$ cat config.mk
export PLATFORM = asap7
export DESIGN_NAME = pipeline_hazard_ctrl
export DESIGN_NICKNAME = d
export VERILOG_FILES = /design/src/rtl/riscv_pipe_pkg.sv /design/src/rtl/hazard_fwd_unit.sv /design/src/rtl/pipeline_hazard_ctrl.sv
export SDC_FILE = /design/constraint.sdc
export NUM_CORES = 1
export LEC_CHECK = 0
export BUFFER_PORTS_ARGS = -buffer_cell BUFx3_ASAP7_75t_R
export CORE_ASPECT_RATIO = 0.8
export CORE_MARGIN = 2
export CORE_UTILIZATION = 53
export CORNER = BC
export DETAILED_ROUTE_END_ITERATION = 12
export GPL_TIMING_DRIVEN = 1
export PLACE_DENSITY = 0.94
export SETUP_SLACK_MARGIN = 15.0
export SLEW_MARGIN = 20
export SYNTH_ARGS = -nofsm -noshare
export SYNTH_HDL_FRONTEND = slang
export SYNTH_HIERARCHICAL = 1
export SYNTH_MINIMUM_KEEP_SIZE = 0
export SYNTH_SLANG_ARGS = --single-unit
$ cat constraint.sdc
# times in ps, capacitances in fF
create_clock -name clk -period 330 [get_ports clk]
set_clock_uncertainty 20 [all_clocks]
set_input_delay 16.5 -clock clk [delete_from_list [all_inputs] [get_ports clk]]
set_output_delay 16.5 -clock clk [all_outputs]
set_load 0.5 [all_outputs]
$ cat src/rtl/riscv_pipe_pkg.sv
// Shared types and constants for the 5-stage pipeline hazard/sequencing logic.
package riscv_pipe_pkg;

  typedef enum logic [0:0] {
    RUN      = 1'b0,
    MEM_WAIT = 1'b1
  } hz_state_e;

  typedef enum logic [1:0] {
    FWD_RF  = 2'b00,
    FWD_EX  = 2'b01,
    FWD_MEM = 2'b10,
    FWD_WB  = 2'b11
  } fwd_sel_t;

  localparam logic [1:0] WB_SEL_ALU  = 2'b00;
  localparam logic [1:0] WB_SEL_LOAD = 2'b01;
  localparam logic [1:0] WB_SEL_PC4  = 2'b10;

  // Youngest producer wins; x0 is hardwired zero so it never forwards.
  function automatic fwd_sel_t fwd_select(
    input logic       use_src,
    input logic [4:0] src,
    input logic       ex_fwd_ok,
    input logic [4:0] ex_rd,
    input logic       mem_reg_write,
    input logic [4:0] mem_rd,
    input logic       wb_reg_write,
    input logic [4:0] wb_rd
  );
    fwd_sel_t sel;
    sel = FWD_RF;
    if (use_src && (src != 5'd0)) begin
      if (ex_fwd_ok && (ex_rd == src)) begin
        sel = FWD_EX;
      end else if (mem_reg_write && (mem_rd == src)) begin
        sel = FWD_MEM;
      end else if (wb_reg_write && (wb_rd == src)) begin
        sel = FWD_WB;
      end
    end
    return sel;
  endfunction

endpackage

$ cat src/rtl/hazard_fwd_unit.sv
// Combinational load-use detection and ID-stage operand forwarding selects.
module hazard_fwd_unit
  import riscv_pipe_pkg::*;
(
  input  logic [4:0] id_rs1,
  input  logic [4:0] id_rs2,
  input  logic       id_use_rs1,
  input  logic       id_use_rs2,
  input  logic [4:0] ex_rd,
  input  logic       ex_reg_write,
  input  logic [1:0] ex_wb_sel,
  input  logic [4:0] mem_rd,
  input  logic       mem_reg_write,
  input  logic [4:0] wb_rd,
  input  logic       wb_reg_write,
  output logic       load_use,
  output logic [1:0] fwd_a_sel,
  output logic [1:0] fwd_b_sel
);

  logic ex_is_load;
  logic ex_fwd_ok;
  logic rs1_hit;
  logic rs2_hit;

  always_comb begin
    ex_is_load = ex_reg_write && (ex_wb_sel == WB_SEL_LOAD) && (ex_rd != 5'd0);
    // Load data is not available until MEM, so EX may only forward non-load results.
    ex_fwd_ok  = ex_reg_write && (ex_wb_sel != WB_SEL_LOAD);
    rs1_hit    = id_use_rs1 && (id_rs1 == ex_rd);
    rs2_hit    = id_use_rs2 && (id_rs2 == ex_rd);
    load_use   = ex_is_load && (rs1_hit || rs2_hit);

    fwd_a_sel = fwd_select(id_use_rs1, id_rs1, ex_fwd_ok, ex_rd,
                           mem_reg_write, mem_rd, wb_reg_write, wb_rd);
    fwd_b_sel = fwd_select(id_use_rs2, id_rs2, ex_fwd_ok, ex_rd,
                           mem_reg_write, mem_rd, wb_reg_write, wb_rd);
  end

endmodule

$ cat src/rtl/pipeline_hazard_ctrl.sv
// Pipeline register sequencing: stall/flush priority, data-memory wait FSM with
// timeout, and a saturating stall-cycle counter.
module pipeline_hazard_ctrl
  import riscv_pipe_pkg::*;
#(
  parameter int unsigned MEM_TIMEOUT = 16,
  parameter int unsigned CNT_W       = 32
) (
  input  logic             clk,
  input  logic             resetn,
  input  logic [4:0]       id_rs1,
  input  logic [4:0]       id_rs2,
  input  logic             id_use_rs1,
  input  logic             id_use_rs2,
  input  logic [4:0]       ex_rd,
  input  logic             ex_reg_write,
  input  logic [1:0]       ex_wb_sel,
  input  logic [4:0]       mem_rd,
  input  logic [4:0]       wb_rd,
  input  logic             mem_reg_write,
  input  logic             wb_reg_write,
  input  logic             ex_redirect,
  input  logic             dmem_req,
  input  logic             dmem_ready,
  output logic             pc_en,
  output logic             pc_sel_redirect,
  output logic             if_id_en,
  output logic             id_ex_en,
  output logic             ex_mem_en,
  output logic             mem_wb_en,
  output logic             if_id_flush,
  output logic             id_ex_flush,
  output logic             mem_wb_flush,
  output logic [1:0]       fwd_a_sel,
  output logic [1:0]       fwd_b_sel,
  output logic             mem_timeout_err,
  output logic [CNT_W-1:0] perf_stall_cnt
);

  localparam int unsigned WAIT_W = (MEM_TIMEOUT > 1) ? $clog2(MEM_TIMEOUT) : 1;
  localparam logic [WAIT_W-1:0] WAIT_LAST = WAIT_W'(MEM_TIMEOUT - 1);

  hz_state_e         state_q, state_d;
  logic [WAIT_W-1:0] wait_cnt_q, wait_cnt_d;
  logic              err_q, err_d;
  logic [CNT_W-1:0]  perf_q, perf_d;

  logic load_use;
  logic mem_stall;
  logic stall_now;

  hazard_fwd_unit u_hazard_fwd_unit (
    .id_rs1        (id_rs1),
    .id_rs2        (id_rs2),
    .id_use_rs1    (id_use_rs1),
    .id_use_rs2    (id_use_rs2),
    .ex_rd         (ex_rd),
    .ex_reg_write  (ex_reg_write),
    .ex_wb_sel     (ex_wb_sel),
    .mem_rd        (mem_rd),
    .mem_reg_write (mem_reg_write),
    .wb_rd         (wb_rd),
    .wb_reg_write  (wb_reg_write),
    .load_use      (load_use),
    .fwd_a_sel     (fwd_a_sel),
    .fwd_b_sel     (fwd_b_sel)
  );

  always_comb begin
    mem_stall = dmem_req && !dmem_ready;
    // Once waiting, the frozen MEM stage keeps its access open until ready.
    stall_now = (state_q == MEM_WAIT) ? !dmem_ready : mem_stall;
  end

  always_comb begin
    pc_en           = 1'b1;
    pc_sel_redirect = 1'b0;
    if_id_en        = 1'b1;
    id_ex_en        = 1'b1;
    ex_mem_en       = 1'b1;
    mem_wb_en       = 1'b1;
    if_id_flush     = 1'b0;
    id_ex_flush     = 1'b0;
    mem_wb_flush    = 1'b0;
    if (!resetn) begin
      if_id_flush  = 1'b1;
      id_ex_flush  = 1'b1;
      mem_wb_flush = 1'b1;
    end else if (stall_now) begin
      pc_en        = 1'b0;
      if_id_en     = 1'b0;
      id_ex_en     = 1'b0;
      ex_mem_en    = 1'b0;
      mem_wb_flush = 1'b1;
    end else if (ex_redirect) begin
      // The dependent instruction in ID is squashed, so load_use is moot here.
      pc_sel_redirect = 1'b1;
      if_id_flush     = 1'b1;
      id_ex_flush     = 1'b1;
    end else if (load_use) begin
      pc_en       = 1'b0;
      if_id_en    = 1'b0;
      id_ex_flush = 1'b1;
    end
  end

  always_comb begin
    state_d    = state_q;
    wait_cnt_d = wait_cnt_q;
    err_d      = err_q;
    perf_d     = perf_q;

    unique case (state_q)
      RUN: begin
        wait_cnt_d = '0;
        if (mem_stall) begin
          state_d = MEM_WAIT;
        end
      end
      MEM_WAIT: begin
        if (dmem_ready) begin
          state_d    = RUN;
          wait_cnt_d = '0;
        end else if (wait_cnt_q == WAIT_LAST) begin
          err_d = 1'b1;
        end else begin
          wait_cnt_d = wait_cnt_q + WAIT_W'(1);
        end
      end
      default: begin
        state_d    = RUN;
        wait_cnt_d = '0;
      end
    endcase

    if (!pc_en && (perf_q != {CNT_W{1'b1}})) begin
      perf_d = perf_q + CNT_W'(1);
    end
  end

  always_ff @(posedge clk) begin
    if (!resetn) begin
      state_q    <= RUN;
      wait_cnt_q <= '0;
      err_q      <= 1'b0;
      perf_q     <= '0;
    end else begin
      state_q    <= state_d;
      wait_cnt_q <= wait_cnt_d;
      err_q      <= err_d;
      perf_q     <= perf_d;
    end
  end

  assign mem_timeout_err = err_q;
  assign perf_stall_cnt  = perf_q;

endmodule

== Yosys cells after proc, flatten, opt, wreduce, memory -nomap -nowiden ==
Cells that the tools add are included.
Storage, ports and cells
  output and inout bits: 46
  logic and storage cells: 75
  input port bits: 37
  register bits: 38
Cells by class
  muxes and demuxes: 31
  add/sub/neg operators: 2
  reduce and logical (&&, ||, !) cells: 23
  bitwise gates (word level): 2
  eq/ne operators: 13
Operators with widths (number)
  $eq 5x5->1: 8
  $add 32x1->32 const B: 1
  $ne 32x32->1 const B: 1
  $mux 1: 19
  $logic_and 1x1->1: 16
  $mux 2: 8
  $reduce_bool 5->1: 3
  $mux 4: 2
  $pmux 4 s2: 1
  $add 4x1->4 const B: 1
  $eq 4x4->1 const B: 1
  $ne 3x3->1 const B: 1
  $reduce_and 3->1: 1
  $eq 2x1->1 const B: 1
  $logic_not 1->1: 2
  $ne 2x1->1 const B: 1
  $not 1->1: 2
  $pmux 1 s2: 1
  $logic_or 1x1->1: 1

== Longest topological paths before layout ==
Gate-level depths: netlist of run 1.
  word-level depth: 10
  mapped depth: 11
  depth with buffers taken out: 10

== Modules after synthesis ==
Netlist of run 1, hierarchy kept.
Modules (own cells, without submodules)
  pipeline_hazard_ctrl: cells an instance 232, times used 1, area an instance 28.344 sq um, sequential area each 11.081 sq um
  hazard_fwd_unit: cells an instance 66, times used 1, area an instance 8.427 sq um, sequential area each 0.000 sq um

== Least setup slack after synthesis of run 1 ==
Ideal clock, no wire load.
  path kind: input to register
  start: in ex_rd[2]
  end: reg perf_q[28], in the netlist perf_stall_cnt[28]
  stages: 11
  setup slack: 47.7 ps
  data arrival time: 247.0 ps
  buffers on the path: 1
  cell sequence: AND2x2 > OA222x2 > AND4x1 > AO22x2 > AND5x2 > AO21x1 > INVx2 > OR4x1 > BUFx6f > OR4x1 > AOI21x1
On the way
  longest elaborated chain between the ends: 10
RTL lines
  start: declaration: RTL line pipeline_hazard_ctrl.sv:15  | input logic [4:0] ex_rd,
  $eq 5x5->1 (on tied branches): RTL line hazard_fwd_unit.sv:30, hazard_fwd_unit.sv:31
  $logic_and 1x1->1 (on tied branches): RTL line hazard_fwd_unit.sv:30, hazard_fwd_unit.sv:31
  $logic_or 1x1->1: RTL line hazard_fwd_unit.sv:32  | load_use = ex_is_load && (rs1_hit || rs2_hit);
  $logic_and 1x1->1 (*): RTL line hazard_fwd_unit.sv:32
  named net load_use: RTL line pipeline_hazard_ctrl.sv:48  | logic load_use;
  $mux 1 (*) (4 in a row)
  named net if_id_en: RTL line pipeline_hazard_ctrl.sv:27  | output logic if_id_en,
  $logic_not 1->1 (*): RTL line pipeline_hazard_ctrl.sv:136  | if (!pc_en && (perf_q != {CNT_W{1'b1}})) begin
  $logic_and 1x1->1 (*): RTL line pipeline_hazard_ctrl.sv:136
  end signal: assignment: RTL line pipeline_hazard_ctrl.sv:151  | perf_q <= perf_d;
  end: declaration: RTL line pipeline_hazard_ctrl.sv:46  | logic [CNT_W-1:0] perf_q, perf_d;
The timed path passes the listed nets; every way through them passes the cells marked *.
A chain may end at the register's enable or synchronous reset.

== Final worst setup path of run 1 ==
  start: reg perf_q[0], in the netlist perf_stall_cnt[0]
  end: reg perf_q[28], in the netlist perf_stall_cnt[28]
On the way
  longest elaborated chain between the ends: 2
RTL lines
  parallel branches: the longest is 2 deep, another holds $add 32x1->32
Parallel ways; which one is timed is not known.

==> results of run 1 <==
## layout by cell type, fill, tap and decap left out, types with 2 or more instances in the layout
cell type  count
BUFx2         15
XOR2x2        15
OA21x2         3
DFFHQNx1      38
OR3x1         15
AO21x1        10
NAND2x1       12
AND2x2        11
OA211x2       13
AND4x1         4
BUFx3         84
NOR3x1         3
XNOR2x2       17
NOR2x1        10
AOI21x1        8
OR2x2          9
AND3x1        14
INVx1         49
AND5x2         2
OR4x1         24
OR5x1          8
OAI21x1       11
## kinds of logic (layout without fill, tap and decap cells)
group                     after synthesis  count (layout)
AOI/OAI and AO/OA                      52              52
xor gates and xnor gates               32              32
buffers and inverters                  60             150
DFF                                    38              38
other                                   1               1
and+or+nand+nor                       115             115
## area by class of cell
cell class,count,area [µm²],share of cell area (%)
Tie cell,1,0.0437,0.0950
Sequential cell,38,11.1,24.1
Inverter,50,2.20,4.78
Tap cell,54,1.57,3.42
Timing Repair Buffer,92,7.93,17.2
Clock buffer,7,0.510,1.11
Clock inverter,1,0.0729,0.158
Multi-Input combinational cell,199,22.6,49.1
## metrics by stage
step,std cells,cell area (µm²),util [%]
after floorplan,298,36.8,-
after global placement,426,44.9,66.7
after detailed placement,426,44.9,66.7
after CTS,442,46.0,68.4
after global routing,442,46.0,68.4
final,442,46.0,68.4
## sequential cells by signal, indices dropped and copies added (netlist names)
register and cells:
perf_stall_cnt 32, wait_cnt_q 4, mem_timeout_err 1, state_q 1
## critical path: stages (launching register included)
cell	delay (ps)
DFFHQNx1	51
OR5x1	50
OR4x1	40
OR2x2	24
OR4x1	49
OR4x1	37
AOI21x1	9
## routing by layer
layer	wire, µm	global-route usage, %	vias up	share of wire, %
M1	-	-	1208	-
M2	302	13.3	1544	34
M3	397	12.9	244	45
M4	138	4.22	48	16
M5	51	2.94	2	5.7
M6	0	0	0	0
M7	0	0	-	0
## report_power, final
part | switching [mW] | internal [mW] | leakage (nW)
sequential | 0.000901 | 0.173 | 6.27
combinational | 0.0270 | 0.0409 | 24.5
clock | 0.0570 | 0.0298 | 0.353
## final timing paths
| path | start | end | slack, ps | cells past startpoint |
|---|---|---|---|---|
| setup / recovery | perf_stall_cnt[0]$_SDFFE_PN0P_ | perf_stall_cnt[28]$_SDFFE_PN0P_ | 36 | 6 |
| hold / removal | dmem_ready | wait_cnt_q[1]$_SDFFE_PN0P_ | 8 | 5 |
| setup reg to reg | perf_stall_cnt[0]$_SDFFE_PN0P_ | perf_stall_cnt[28]$_SDFFE_PN0P_ | 36 | 6 |
| hold reg to reg | mem_timeout_err$_SDFFE_PN0P_ | mem_timeout_err$_SDFFE_PN0P_ | 17 | 1 |
## timing repair
| action | 4_1_cts | 5_1_grt |
|---|---|---|
| setup buffers | 0 | 0 |
| hold buffers | 8 | 0 |
| endpoints found under the hold margin | 23 | 0 |
| setup endpoints to repair | 0 | 0 |
==> reports/results.ini, run 1 <==
[yosys]
synth_top_area_cell = DFFHQNx1
synthXorXnorAreaFrac_pct = 14.0
synth_comb_area_leader = simple AND/OR/NAND/NOR gates
ys.flop_type = DFFHQNx1
syn_area_um2 = 36.8
synth_cells = 298
synth_commonest_cells = INVx1, DFFHQNx1, OR4x1
ys_types = 35
synth-async-reset-ratio_pct = 0
yosysTopAreaCellShare_pct = 30.1
synthAdderAreaFrac_pct = 0
synth_warnings = 33
postSynthAreaPerCell_um2 = 0.123
synthesis.nets = 335
synthMostInstantiatedCell = INVx1
synthTopCellsByArea = DFFHQNx1, XNOR2x2, OR4x1, XOR2x2, INVx1
synth-seq-cells = 38
yosys.area_share.simple_pct = 31.0
synth_compound_area_share_pct = 16.6
seq_area_frac_synth_pct = 30.1

[drt]
via_per_inst = 6.89
antenna_left = 0
vias = 3046
firstDrtPassIters = 4
drc = 0
post_drt_wl_per_cell_um = 2.01
routed_wl_um = 890
drt_iter0_drc = 120

[floorplan]
ios = 83
dieArea_um2 = 152
row_count = 27
die_w_um = 13.3
start_util_pct = 54.6
core_um2 = 67.3
die_h_um = 11.5

[worst_setup_path]
worst_setup_path_start_kind = flip-flop
required_ps = 340
endpoint_kind = flip-flop
worstPathMaxFanout = 9
arrival_ps = 304
critPathKind = reg -> reg

[power_and_ir_drop]
peakVddDrop_uv = 2210
power_leakage_nw = 31.1
powerDensity_nw_per_um2 = 7140
total_power_mw = 0.329

[sta]
final_max_slew_viol_count = 0
worst_hold_slack_ps = 7.75
fmax_mhz = 3400
hold_viol = 0
finalCritPeriodShare_pct = 89.2
tightest_slew_ps = 57.5
rsz0062_at_grt = no
fin_ws_ps = 35.6
timing.final.crit_period_ps = 294
timing.slew.headroom_pct = 82.0
setup_viol = 0
finalSetupTns_ps = 0

[place]
port-buffer-count = 81
pre_cts_ws_ps = 25.6
place_hpwl_um = 739
gp_congestion = 0.573

[final_layout]
area_growth_pct = 25.2
fillers = 354
drive_gt1_share_pct = 45.4
layout.nets = 424
diodes = 0

[clock_tree]
cts.clk_slew.worst_paths_ps = 26
cts_tree = done
clock_latency_ps = 39
clk_path_buf_depth = 2
cts.htree.levels = 2
cts_resized = 0
cts-root-buf = BUFx2
cts.sinks = 38
cts_made_buffers = 5

[status]
outcome = completed

[grt]
grt_pass1_vias = 2927
grtUsageTotal_pct = 6.80
grt_start_max_net_pins = 26
grt_pass1_wl_mm = 1.39
grt_overflow_total = 0

[min_path]
hp-class = in -> reg

[run]
maxCapViolCount = 0

Note: power is estimated with default switching activity, not from simulation.
==> run 2, diff against run 1 <==
--- a/config.mk
+++ b/config.mk
@@ -12,6 +12,7 @@
 export CORNER = BC
 export DETAILED_ROUTE_END_ITERATION = 12
 export GPL_TIMING_DRIVEN = 1
+export MAX_ROUTING_LAYER = M5
 export PLACE_DENSITY = 0.94
 export SETUP_SLACK_MARGIN = 15.0
 export SLEW_MARGIN = 20
==> run 2 against run 1 <==
Setup slack better by 2.1 ps. Utilization up 0.065 points. Flip-flop and latch count is the same. Via count fell by 0.98%. Global-route usage up 2.1 points. Hold slack got worse by 0.76 ps. Routed wire length shrank 1.3%. Critical path type unchanged. Critical path depth unchanged.
==> reports/results.ini, run 2 (same netlist as run 1, synthesis figures left out) <==
[status]
outcome = completed

[power_and_ir_drop]
peakVddDrop_uv = 2340
p_switching_mw = 0.0887
power_leakage_nw = 31.2
powerDensity_nw_per_um2 = 7250
swShare_pct = 26.5
pwr-share-comb_pct = 20.4
clkPwrFrac_pct = 27.5
p_int_mw = 0.245
p_seq_share_pct = 52.1

[sta]
rsz0062_at_grt = no
setup_viol = 0
finalSetupTns_ps = 0
tightest_slew_ps = 58.0
hold_viol = 0
fmax_mhz = 3420
timing.final.crit_period_ps = 292
fin_ws_ps = 37.7
timing.slew.headroom_pct = 81.9
final_max_slew_viol_count = 0
finalCritPeriodShare_pct = 88.6

[floorplan]
row_count = 27
dieArea_um2 = 152
die_h_um = 11.5
start_util_pct = 54.6
die_w_um = 13.3
ios = 83
core_um2 = 67.3

[run]
maxCapViolCount = 0

[clock_tree]
cts_made_buffers = 5
clock_latency_ps = 41
clk_path_buf_depth = 2
cts-root-buf = BUFx2
cts_tree = done
cts.sinks = 38
cts.htree.levels = 2
cts_setup_buffers = 0
cts.clk_slew.worst_paths_ps = 29

[drt]
firstDrtPassIters = 4
wl_m3_um = 387
routed_wl_um = 878
vias = 3016
post_drt_wl_per_cell_um = 1.99
route.m4.wl_um = 139
antenna_left = 0
drc = 0
drt_iter0_drc = 76
via_per_inst = 6.82
wl_m2_um = 303

[final_layout]
stdcell_area_um2 = 46.1
final_core_util_pct = 68.5
area_growth_pct = 25.3
mostFrequentLayoutCells = BUFx3, INVx1, DFFHQNx1, OR4x1, XNOR2x2
multi_input_area_um2 = 22.6
drive_gt1_share_pct = 45.4
layout.nets = 424
diodes = 0
largest_reg_flops = 32
fillers = 344
final_common_cell = BUFx3
layout.area.seq_um2 = 11.1
layout.cells.non_filler = 442

[grt]
grtUsageTotal_pct = 8.94
grt_start_max_net_pins = 25
grt_pass1_vias = 2888
grt_overflow_total = 0
grt_pass1_wl_mm = 1.39

[worst_setup_path]
r2r_slack_ps = 38
arrival_ps = 302
worst_setup_path_start_kind = flip-flop
r2r-start = perf_stall_cnt[4]$_SDFFE_PN0P_
critPathKind = reg -> reg
required_ps = 340
r2r_end = perf_stall_cnt[28]$_SDFFE_PN0P_
worstPathMaxFanout = 9
reg2regPathDepth = 6
endpoint_kind = flip-flop

[place]
place_hpwl_um = 731
pre_cts_ws_ps = 25.1
dp_cells = 426
port-buffer-count = 81
place_area_um2 = 44.9
gp_congestion = 0.629

[min_path]
whs_endpoint = state_q$_SDFF_PN0_
min_from = dmem_req
hold_path_depth = 4
hp-class = in -> reg

## run 2: final cells by class
| cell class | count | area share [%] |
|---|---|---|
| Clock buffer | 6 | 1.04 |
| Sequential cell | 38 | 24.0 |
| Multi-Input combinational cell | 199 | 49.1 |
| Timing Repair Buffer | 92 | 17.2 |
| Inverter | 50 | 4.78 |
| Clock inverter | 2 | 0.316 |
| Tie cell | 1 | 0.0949 |
| Tap cell | 54 | 3.42 |
## run 2: stage by stage
| stage | hold slack (ps) | power [mW] |
|---|---|---|
| after CTS | 5.70 | 0.335 |
| after floorplan | 5.26 | 0.220 |
| after global routing | 6.41 | 0.342 |
| final | 6.99 | 0.334 |
| after global placement | 16.1 | 0.246 |
| after detailed placement | 16.2 | 0.247 |
## run 2: timing repair
item | in CTS | in global routing
gates resized for setup | 0 | 0
endpoints found under the hold margin | 23 | 0
hold buffers | 8 | 0
## run 2: power by group through the flow
stage | clock network (mW) | registers [mW] | logic [mW]
after CTS | 0.0924 | 0.174 | 0.0682
after global placement | 0 | 0.181 | 0.0651
after global routing | 0.0969 | 0.174 | 0.0705
after detailed placement | 0 | 0.181 | 0.0660
after floorplan | 0 | 0.181 | 0.0393
final | 0.0917 | 0.174 | 0.0681
## run 2: worst max-delay path by stage
stage	start	to	slack (ps)	cells past startpoint
after floorplan	ex_rd[2]	perf_stall_cnt[28]$_SDFFE_PN0P_	48	11
after global placement	id_rs1[2]	perf_stall_cnt[28]$_SDFFE_PN0P_	29	11
after detailed placement	id_rs1[2]	perf_stall_cnt[28]$_SDFFE_PN0P_	25	11
after CTS	perf_stall_cnt[4]$_SDFFE_PN0P_	perf_stall_cnt[28]$_SDFFE_PN0P_	40	6
after global routing	perf_stall_cnt[4]$_SDFFE_PN0P_	perf_stall_cnt[28]$_SDFFE_PN0P_	31	6
final	perf_stall_cnt[4]$_SDFFE_PN0P_	perf_stall_cnt[28]$_SDFFE_PN0P_	38	6
## run 2: metal layers
layer,track usage (%),part of all wire [%],up-vias
M7,-,0,-
M6,-,0,0
M5,2.89,5.5,0
M4,4.20,16,41
M3,12.8,44,244
M2,13.8,35,1523
M1,-,-,1208
## run 2: critical path: stages (launching register included)
cell and delay [ps]:
DFFHQNx1 47, OR5x1 52, OR4x1 40, OR2x2 24, OR4x1 49, OR4x1 37, AOI21x1 9
==> run 3, diff against run 2 <==
--- a/config.mk
+++ b/config.mk
@@ -8,12 +8,12 @@
 export BUFFER_PORTS_ARGS = -buffer_cell BUFx3_ASAP7_75t_R
 export CORE_ASPECT_RATIO = 0.8
 export CORE_MARGIN = 2
-export CORE_UTILIZATION = 53
+export CORE_UTILIZATION = 48
 export CORNER = BC
 export DETAILED_ROUTE_END_ITERATION = 12
 export GPL_TIMING_DRIVEN = 1
 export MAX_ROUTING_LAYER = M5
-export PLACE_DENSITY = 0.94
+export PLACE_DENSITY = 0.9
 export SETUP_SLACK_MARGIN = 15.0
 export SLEW_MARGIN = 20
 export SYNTH_ARGS = -nofsm -noshare
==> constraint.sdc (replaced) <==
# times in ps, capacitances in fF
create_clock -name clk -period 240 [get_ports clk]
set_clock_uncertainty 20 [all_clocks]
set_input_delay 12 -clock clk [delete_from_list [all_inputs] [get_ports clk]]
set_output_delay 12 -clock clk [all_outputs]
set_load 0.5 [all_outputs]
==> run 3 against run 2 <==
The flow now finishes with violations (setup timing). Via count up 15%. Routed wire length up 21%. Register-to-register slack worse by 48 ps. Critical path depth up 1. Global-route usage up 0.98 points. Final area up 18%. Setup slack worse by 48 ps. Non-clock buffer count up 79.
==> reports/results.ini, run 3 (same netlist as run 1, synthesis figures left out) <==
[status]
outcome = finished with violations
violations = setup timing

[place]
dp_cells = 492
place_area_um2 = 50.8
port-buffer-count = 81
place_hpwl_um = 863
gp_congestion = 0.639

[drt]
drt_iter0_drc = 56
firstDrtPassIters = 4
drc = 0
vias = 3464
antenna_left = 0
via_per_inst = 6.62
post_drt_wl_per_cell_um = 2.03
routed_wl_mm = 1.06

[worst_setup_path]
critPathSlowestCell = OR5x1
cp_cell_sequence = OR5x1, OR4x1, OR2x2, OR4x1, BUFx3, OAI21x1, OA211x2
worstPathMaxFanout = 5
arrival_ps = 262
worst_setup_path_start_kind = flip-flop
startpoint = perf_stall_cnt[4]$_SDFFE_PN0P_
critPathKind = reg -> reg
slowest_delay_ps = 45
crit_top_cell = OR4x1
required_ps = 252
r2r-start = perf_stall_cnt[4]$_SDFFE_PN0P_
endpoint_kind = flip-flop

[power_and_ir_drop]
powerDensity_nw_per_um2 = 10200
pwr-share-comb_pct = 20.0
power_leakage_nw = 42.8
swShare_pct = 22.9
p_int_mw = 0.428
p_seq_share_pct = 43.0
peakVddDrop_uv = 3690
p_switching_mw = 0.127
clkPwrFrac_pct = 37.0

[final_layout]
fillers = 331
area_growth_pct = 48.0
stdcell_area_um2 = 54.4
layout.nets = 503
layout.cells.non_filler = 523
mostFrequentLayoutCells = BUFx3, INVx1, DFFHQNx1, OR4x1, XNOR2x2
diodes = 0
final_common_cell = BUFx3
drive_gt1_share_pct = 56.1
largest_reg_flops = 32

[sta]
rsz0062_at_grt = yes
fmax_mhz = 4000
timing.final.crit_period_ps = 250
final_max_slew_viol_count = 0
setup_viol = 15
worst_hold_slack_ps = 5.93
timing.slew.headroom_pct = 83.0
hold_viol = 0
finalCritPeriodShare_pct = 104
finalSetupTns_ps = -57.3
tightest_slew_ps = 54.5
fin_ws_ps = -9.93

[grt]
grt_start_max_net_pins = 30
grt_pass1_vias = 3317
grt_overflow_total = 0
grtUsageTotal_pct = 9.92
grt_pass1_wl_mm = 1.59

[floorplan]
core_um2 = 73.5
start_util_pct = 50.0
dieArea_um2 = 163
die_w_um = 13.8
row_count = 28
die_h_um = 11.8
ios = 83

[clock_tree]
clk_path_buf_depth = 2
cts.sinks = 38
clock_latency_ps = 40
cts_made_buffers = 5
cts-root-buf = BUFx2
cts.clk_slew.worst_paths_ps = 28
cts_tree = done
cts.htree.levels = 2

[min_path]
hp-class = in -> reg
min_from = resetn

[run]
maxCapViolCount = 0

[run 3: cell count changes in the layout (fill, tap and decap cells not counted), sizes merged]
cell  delta
BUF     +81
INV      -2
[run 3: stage by stage]
stage	utilization (%)	setup slack, ps	power (mW)
2_1_floorplan	-	-22.1	0.304
3_3_place_gp	69.2	-26.9	0.349
3_5_place_dp	69.2	-31.6	0.352
4_1_cts	73.4	-6.59	0.553
5_1_grt	74.0	-12.7	0.566
6_report	74.0	-9.93	0.556
[run 3: path summary, 6_finish.rpt]
kind,endpoint,slack [ps],depth (start not counted)
min,state_q$_SDFF_PN0_,6,4
min reg2reg,mem_timeout_err$_SDFFE_PN0P_,17,1
max,perf_stall_cnt[29]$_SDFFE_PN0P_,-10,7
max reg2reg,perf_stall_cnt[29]$_SDFFE_PN0P_,-10,7
[run 3: critical path: cells and delay by family (launching register included)]
family	cells	cell delay (ps)
simple gates	4	133
compound gates	2	29
flops	1	41
buf+inv	1	19
[run 3: power groups by stage]
stage / sequential, mW / clock [mW] / combinational, mW
2_1_floorplan: 0.249 / 0 / 0.0545
3_3_place_gp: 0.249 / 0 / 0.101
3_5_place_dp: 0.249 / 0 / 0.103
4_1_cts: 0.239 / 0.206 / 0.108
5_1_grt: 0.239 / 0.213 / 0.114
6_report: 0.239 / 0.206 / 0.111
[run 3: timing repair]
item                                    4_1_cts  5_1_grt
resized for setup                             9        1
hold endpoints to repair                     27        0
endpoints found under the setup margin       32       34
pin swaps                                    27       18
hold buffers                                 10        0
setup buffers                                 7        5
cloned                                        1        0
[run 3: routing by layer]
metal | wire length, µm | vias up | GRT usage [%]
M3 | 489 | 249 | 15.4
M2 | 372 | 1806 | 14.6
M1 | - | 1366 | -
M4 | 137 | 43 | 4.34
M7 | 0 | - | -
M5 | 63 | 0 | 2.89
M6 | 0 | 0 | -
[run 3: cell type report]
type,instances,area (µm²),area share (%)
clock buffers,8,1.15,2.12
inverters,50,2.23,4.10
flip-flops and latches,38,11.1,20.4
well taps,56,1.63,3.00
tie cells,1,0.0437,0.0804
multi-input cells,199,23.1,42.5
repair buffers,171,15.1,27.8
